--- src/rtl/mport_fifo_cnt.sv ---
// Multi-port FIFO: up to WRITE compacted pushes and READ prefix pops per cycle, with occupancy and almost-full.
// Latency: data written at edge N is visible on rd after edge N; rd/v/busy/almost_full are combinational from state.
// Backpressure: all-or-nothing writes are dropped when they do not fit (sticky ovf_err); busy warns of < WRITE free slots.
module mport_fifo_cnt #(
  parameter int DATA      = 32,
  parameter int DEPTH     = 16,
  parameter int READ      = 4,
  parameter int WRITE     = 4,
  parameter int AF_THRESH = 12,
  parameter bit ACT       = 1'b0
) (
  input  logic                         clk,
  input  logic                         reset,
  input  logic                         flush,
  input  logic [WRITE-1:0]             we,
  input  logic [WRITE*DATA-1:0]        wd,
  input  logic [READ-1:0]              re,
  output logic [READ*DATA-1:0]         rd,
  output logic [READ-1:0]              v,
  output logic [$clog2(DEPTH+1)-1:0]   count,
  output logic                         busy,
  output logic                         almost_full,
  output logic                         ovf_err,
  output logic                         unf_err
);

  localparam int CW = $clog2(DEPTH+1);
  localparam int PW = (DEPTH > 1) ? $clog2(DEPTH) : 1;
  // Sums of a pointer and an offset stay below 2*DEPTH, so one extra bit suffices.
  localparam int SW = CW + 1;

  logic [DATA-1:0]  mem [DEPTH];
  logic [PW-1:0]    head;
  logic [PW-1:0]    tail;
  logic [CW-1:0]    cnt_q;

  logic             flush_act;
  logic [WRITE-1:0] we_act;
  logic [READ-1:0]  re_act;

  logic [SW-1:0]    nw;
  logic [SW-1:0]    free_slots;
  logic             wr_acc;
  logic             wr_drop;
  logic [PW-1:0]    wr_idx [WRITE];

  logic [SW-1:0]    nr_req;
  logic [SW-1:0]    nr;
  logic             rd_unf;

  assign flush_act = ACT ? flush : ~flush;
  assign we_act    = ACT ? we    : ~we;
  assign re_act    = ACT ? re    : ~re;

  // Pointer wrap for arbitrary DEPTH: operands are always < 2*DEPTH.
  function automatic logic [PW-1:0] wrap(input logic [SW-1:0] a);
    if (a >= SW'(DEPTH)) wrap = PW'(a - SW'(DEPTH));
    else                 wrap = PW'(a);
  endfunction

  // Compact enabled write ports in ascending order onto consecutive slots from tail.
  always_comb begin
    nw = '0;
    for (int i = 0; i < WRITE; i++) begin
      wr_idx[i] = wrap(SW'(tail) + nw);
      if (we_act[i]) nw = nw + SW'(1);
    end
    free_slots = SW'(DEPTH) - SW'(cnt_q);
    wr_acc     = (nw <= free_slots);
    wr_drop    = (nw > free_slots);
  end

  // Pop count is the leading run of enables from port 0; stray bits or over-reads flag underflow.
  always_comb begin
    logic run;
    logic stray;
    nr_req = '0;
    run    = 1'b1;
    stray  = 1'b0;
    for (int i = 0; i < READ; i++) begin
      if (re_act[i]) begin
        if (run) nr_req = nr_req + SW'(1);
        else     stray  = 1'b1;
      end else begin
        run = 1'b0;
      end
    end
    if (nr_req > SW'(cnt_q)) begin
      nr     = SW'(cnt_q);
      rd_unf = 1'b1;
    end else begin
      nr     = nr_req;
      rd_unf = stray;
    end
  end

  // Pointer, occupancy and sticky error state; reset beats flush, flush discards the cycle's requests.
  always_ff @(posedge clk) begin
    if (reset) begin
      head    <= '0;
      tail    <= '0;
      cnt_q   <= '0;
      ovf_err <= 1'b0;
      unf_err <= 1'b0;
    end else if (flush_act) begin
      head    <= '0;
      tail    <= '0;
      cnt_q   <= '0;
    end else begin
      head  <= wrap(SW'(head) + nr);
      if (wr_acc) tail <= wrap(SW'(tail) + nw);
      cnt_q <= CW'(SW'(cnt_q) + (wr_acc ? nw : SW'(0)) - nr);
      if (wr_drop) ovf_err <= 1'b1;
      if (rd_unf)  unf_err <= 1'b1;
    end
  end

  // Storage is never cleared; only accepted writes touch it.
  always_ff @(posedge clk) begin
    if (!reset && !flush_act && wr_acc) begin
      for (int i = 0; i < WRITE; i++) begin
        if (we_act[i]) mem[wr_idx[i]] <= wd[i*DATA +: DATA];
      end
    end
  end

  // Head window: entry i is valid while occupancy exceeds i, invalid lanes read as zero.
  always_comb begin
    rd = '0;
    v  = '0;
    for (int i = 0; i < READ; i++) begin
      v[i] = (SW'(cnt_q) > SW'(i));
      if (v[i]) rd[i*DATA +: DATA] = mem[wrap(SW'(head) + SW'(i))];
    end
  end

  assign count       = cnt_q;
  assign busy        = (SW'(DEPTH) - SW'(cnt_q)) < SW'(WRITE);
  assign almost_full = SW'(cnt_q) >= SW'(AF_THRESH);

endmodule

--- config.mk ---
export PLATFORM = ihp-sg13g2
export DESIGN_NAME = mport_fifo_cnt
export DESIGN_NICKNAME = d
export VERILOG_FILES = /design/src/rtl/mport_fifo_cnt.sv
export SDC_FILE = /design/constraint.sdc
export NUM_CORES = 2
export LEC_CHECK = 0
export ABC_AREA = 1
export BUFFER_PORTS_ARGS = -buffer_cell sg13g2_buf_4
export CELL_PAD_IN_SITES_DETAIL_PLACEMENT = 1
export CELL_PAD_IN_SITES_GLOBAL_PLACEMENT = 1
export CORE_MARGIN = 30
export CORE_UTILIZATION = 48
export DETAILED_ROUTE_END_ITERATION = 8
export PLACE_DENSITY_LB_ADDON = 0.3
export SLEW_MARGIN = 20
export SYNTH_ARGS = -nofsm -noshare
export SYNTH_HDL_FRONTEND = slang
export SYNTH_SLANG_ARGS = --single-unit
--- constraint.sdc ---
create_clock -name clk -period 3.15 [get_ports clk]
set_clock_uncertainty 0.1 [all_clocks]
set_input_delay 0.315 -clock clk [delete_from_list [all_inputs] [get_ports clk]]
set_output_delay 0.315 -clock clk [all_outputs]
set_load 0.02 [all_outputs]
======== Word level (Yosys, flattened, before mapping) ========
Memory sizes are Yosys's and may differ from the RTL's.
Cells that the tools add are included.
operators by class
  multiplexer cells ....................... 53
  reduce and logical (&&, ||, !) cells .... 6
  order comparisons ....................... 19
  bitwise logic cells ..................... 3
  add/subtract/negate cells ............... 27
operators by type and width
  kind                                                            number
  two-way mux 32 bit                                              4
  two-way mux 6 bit                                               10
  two-way mux 4 bit                                               14
  subtractor 4 x 1 -> 4 bit (second input constant)               10
  adder 6 x 1 -> 6 bit (second input constant)                    6
  adder 4 x 6 -> 6 bit                                            4
  >= comparator 6 x 5 -> 1 bit (second input constant)            4
  two-way mux 1 bit                                               24
  >= comparator 5 bit (second input constant)                     4
  adder 4 x 2 -> 5 bit (second input constant)                    2
  >= comparator 4 x 5 -> 1 bit (second input constant)            2
  greater-than comparator 5 x 1 -> 1 bit (second input constant)  2
  greater-than comparator 5 x 2 -> 1 bit (second input constant)  2
  inverter 4 bit                                                  2
  greater-than comparator 6 x 5 -> 1 bit                          1
  greater-than comparator 6 bit                                   1
  <= comparator 6 bit                                             1
  less-than comparator 6 x 3 -> 1 bit (second input constant)     1
  subtractor 5 x 5 -> 6 bit (first input constant)                1
  adder 4 x 1 -> 5 bit                                            1
  adder 4 x 1 -> 5 bit (second input constant)                    1
  adder 5 bit                                                     1
  >= comparator 5 x 4 -> 1 bit (second input constant)            1
  two-way mux 5 bit                                               1
  6 further kinds                                                 8
storage, ports and cells
  output and inout bits ................... 141
  bits in writable memories ............... 512
  memories ................................ 1
  flip-flop bits (word level) ............. 15
memory list
  name  depth  width  read ports  clocked after Yosys merged registers in  wr ports  line  source
  mem   16     32     4           0                                        4         32    logic [DATA-1:0] mem [DEPTH];

======== Logic depth before layout (Yosys ltp) ========
  depth after elaboration ................. 16
  mapped depth ............................ 31
  mapped depth without buffers ............ 23

======== Least setup slack after synthesis ========
OpenSTA, ideal clock, no wires.
  path kind ............................... in2reg
  start ................................... input we[0]
  end ..................................... memory mem[11][2]
  library setup time ...................... 0.122 ns
  buffers on the path ..................... 9
  data required time ...................... 2.928 ns
  arrival ................................. 2.156 ns
  setup slack ............................. 0.772 ns
  cell stages on the path ................. 28
  cell sequence ........................... buf_8 inv_4 nand2_2 nand2_2 nand2_1 nand3_1 buf_2 nand2_2 nand2_2 nand2_1 nand2_1 nand2_1 nand2_2 buf_8 inv_4 nor2_2 buf_8 nand3_1 nor2b_2 and2_1 buf_8 nor2_2 buf_4 nand3_1 buf_8 buf_16 buf_16 mux2_1
RTL lines
  element      line  source
  from (decl)  15    input logic [WRITE-1:0] we,
  to (decl)    32

======== Worst setup path in the final report ========
  start ................................... register head[0]
  end ..................................... output rd[100]
between the ends
  word-level cells in the longest chain between the ends .. 6
  elaborated cells on any way between the ends .. 7
ends and longest elaborated chain
  element                                                                  line  source
  from (decl)                                                              33    logic [PW-1:0] head;
  from (signal assigned)                                                   110   head <= wrap(SW'(head) + nr);
  adder 4 x 2 -> 5 bit *                                                   133   if (v[i]) rd[i*DATA +: DATA] = mem[wrap(SW'(head) + SW'(i))];
  subtractor 4 x 1 -> 4 bit / >= comparator 5 bit (equally long branches)  57    if (a >= SW'(DEPTH)) wrap = PW'(a - SW'(DEPTH));
  two-way mux 4 bit *                                                      57
  two-way mux 4 bit *                                                      133
  memory (16 x 32 bit) *                                                   -
  two-way mux 32 bit *                                                     133
  to (decl)                                                                18    output logic [READ*DATA-1:0] rd,
Every way passes the cells marked *; elsewhere a longest branch is shown, timed or not. The select of a mux whose other input is x is not followed.

==> results.toml <==
[synthesis]
ys.flop_type = "sg13g2_dfrbpq_1"
netlist.area_leader.share = 0.282
synth-seq-area-share = 0.282
ys_types = 34
synth_area_leader_cell = "sg13g2_dfrbpq_1"
synth.avg_cell_area_sq_um = 11.2
register_bit_total_from_synthesis = 527
post_synth_main_area_contributors = "sg13g2_dfrbpq_1 28%, sg13g2_nand2_1 17%, sg13g2_o21ai_1 13%, sg13g2_a21oi_1 7.7%, sg13g2_nand3_1 6.6%"
syn-instance-count = 8168
synth.yosys.warnings = 1
post_synth_instance_area_sq_um = 91700

[global_route]
antenna_found_initial = 4
global_route.peak_usage_layer = "Metal2"
globalRoutemetal3Util = 0.352
pin_count_of_the_biggest_net_entering_global_routing = 17
metal2_usage = 0.476
metal4_usage = 0.0856
grt_pass1_vias = 64500
grt.overflow.total = 0
global_route_wire_length_before_repair_um = 610000
grt_usage = 0.228

[worst_setup_path]
critical_path_peak_fanout = 8
timing.critical_path.arrival_ns = 2.71
critPathKind = "reg -> out"
critical-path-max-stage-delay_ns = 0.34
critical_path.startpoint_type = "register"
worst-endpoint-required_ns = 2.73
endpoint_type_of_the_worst_setup_path = "primary output"
worstPathCellList = "inv_1 -> a21oi_1 -> inv_1 -> nand2_1 -> nand2_1 -> buf_4 -> buf_2 -> buf_1 -> a21oi_1 -> a22oi_1 -> a221oi_1 -> buf_2 -> buf_4"
slowest_stage = "sg13g2_a221oi_1"

[timing]
timing.fmax_ghz = 0.320
final_hold_viol_count = 0
min_period_over_period = 0.994
rsz_0062_raised_after_global_routing = "true"
drv_fanout = 3
timing.final.crit_period_ns = 3.13
finalSetupViolations = 0
slew_headroom = 0.729
maxSlewViolCount = 0
timing_worst_slew_pin_value_ns = 0.679

[clock_network]
clock_tree.buffer_depth = 3
ctsRootBufferMaster = "sg13g2_buf_16"
clkSlewWorstSetupHoldPaths_ns = 0.03
cts_buffers = 83
maximum_level_of_the_cts_h_tree = 4
worst_skew_pair.late_latency_ns = 0.36
cts_tree = "done"
cts.sinks = 527

[placement]
io_buffers = 279
gp_congestion = 0.656
hpwl_um = 376000

[power_and_ir_drop]
cell_internal_pwr_mw = 21.6
power.share.switching = 0.427
cellLeakagePower_nw = 4630
power_frac_clock = 0.185
p_sw_mw = 16.1
design_power_total_mw = 37.7
power.share.sequential = 0.337
max-vdd-ir-drop_v = 0.0122
power_density_nw_per_um2 = 356
share_comb_of_total_power = 0.477

[detailed_routing]
post_route_wl_um = 457000
via_per_inst = 7.47
drc_errors = 0
first_pass_iters = 6
drtAntennaViolNets = 0
vias = 71000
routed_wire_length_per_instance_um = 48.1
drt_first_iter_violations = 9767

[floorplanning]
die-height_um = 497
floorplan.die_area_sq_um = 247000
die_w_um = 497
core_sq_um = 190000
number_of_tap_cells_added_at_floorplan = 0
initial_core_utilization = 0.483
rows = 115
io-pin-count = 280

[flow_run]
max_capacitance_violation_total = 0

[finish]
mostFrequentLayoutCell = "sg13g2_nand2_1"
flow.area_growth_from_synthesis_pct = 15.7
finished_core_util = 0.559
layout_common_cells = "2186 x sg13g2_nand2_1, 1329 x sg13g2_o21ai_1, 1120 x sg13g2_buf_1, 778 x sg13g2_a21oi_1, 665 x sg13g2_nand3_1"
final_net_count = 9626
drive_gt1_frac = 0.0787

[run_status]
failed_checks = "fanout limit"
run_status = "finished, violations left"

[hold_path]
hold_path.class = "in -> reg"
[area by class of cell]
type	count	area, sq um
clock buffers	97	4400
diodes	8	43.5
fillers	15000	83700
multi-input cells	6052	52800
tie cells	527	3820
repair buffers	1666	15500
clock inverters	1	5.44
flip-flops and latches	527	25800
inverters	630	3640
[Yosys cell counts, types with 4 or more instances]
cell type	n
sg13g2_mux2_1	18
sg13g2_buf_2	151
sg13g2_nand3b_1	4
sg13g2_buf_1	626
sg13g2_nor2_1	264
sg13g2_a21oi_1	781
sg13g2_a21oi_2	11
sg13g2_inv_2	20
sg13g2_nor3_2	5
sg13g2_inv_4	19
sg13g2_xnor2_1	19
sg13g2_a21o_1	20
sg13g2_and3_1	24
sg13g2_nand2b_1	14
sg13g2_and2_1	56
sg13g2_nor2b_1	16
sg13g2_nand2_2	25
sg13g2_inv_1	586
sg13g2_nor2_2	9
sg13g2_a22oi_1	389
sg13g2_nor3_1	10
sg13g2_nand3_1	665
sg13g2_dfrbpq_1	527
sg13g2_buf_4	91
sg13g2_a221oi_1	175
sg13g2_inv_8	5
sg13g2_nand2_1	2187
sg13g2_buf_8	87
sg13g2_o21ai_1	1329
sg13g2_nand4_1	29
[metal layers]
layer	share of wire	up-vias	wire [um]
Metal5	0.032	-	14800
Metal4	0.18	875	83000
Metal3	0.42	7179	191000
Metal2	0.37	32900	168000
Metal1	-	30000	-
[worst paths after layout]
| path | from | endpoint | slack [ns] | cells past startpoint |
|---|---|---|---|---|
| setup reg to reg | count[1] | mem[4][0] | 0.17 | 18 |
| hold reg to reg | mem[6][23] | mem[6][23] | 0.19 | 2 |
| setup / recovery | head[0] | rd[100] | 0.02 | 13 |
| hold / removal | wd[106] | mem[4][10] | 0.11 | 3 |
[power groups by stage]
stage	Clock [mW]	Combinational, mW	Sequential [mW]
3_5_place_dp	0	17.3	12.7
2_1_floorplan	0	8.54	12.0
6_report	6.98	18.0	12.7
4_1_cts	6.84	17.4	12.6
3_3_place_gp	0	16.8	12.6
5_1_grt	7.10	18.9	12.8
[stage by stage]
| step | instance area (sq um) | setup WS, ns | setup TNS [ns] | cells | hold slack [ns] |
|---|---|---|---|---|---|
| 2_1_floorplan | 95500 | 0.772 | 0 | 8694 | 0.170 |
| 3_3_place_gp | 101000 | 0.178 | 0 | 9393 | 0.183 |
| 3_5_place_dp | 101000 | -0.0524 | -0.0937 | 9394 | 0.186 |
| 4_1_cts | 106000 | 0.00636 | 0 | 9494 | 0.0177 |
| 5_1_grt | 106000 | -0.0743 | -0.228 | 9504 | 0.0283 |
| 6_report | 106000 | 0.0201 | 0 | 9508 | 0.113 |
[kinds of logic (layout without fill, tap and decap cells)]
family	Yosys count	count (layout)	share of synthesized area
buffers and inverters	1588	2394	0.142
AO/OA/AOI/OAI	2705	2705	0.287
AND/OR/NAND/NOR	3309	3309	0.282
XOR/XNOR	20	20	0.00317
other	1	535	0.0000792
multiplexers	18	18	0.00356
flip-flops	527	527	0.282
[state kept, by name (all words and copies together) (netlist names)]
name	flops
mem	512
count	5
head	4
tail	4
ovf_err	1
unf_err	1
[critical path: cells and delay by family, from the launching register on]
kind / cells / cell delay (ns)
buffers and inverters: 7 / 1.09
AOI/OAI and AO/OA: 4 / 0.71
DFF: 1 / 0.29
and+or+nand+nor: 2 / 0.25
[timing repair]
item,4_1_cts,5_1_grt
endpoints found under the setup margin,74,74
setup buffers,1,6
hold endpoints to repair,2,0
resized for setup,17,46
pin swaps,7,9
hold buffers,1,0
Power figures use the tool's default switching activity.
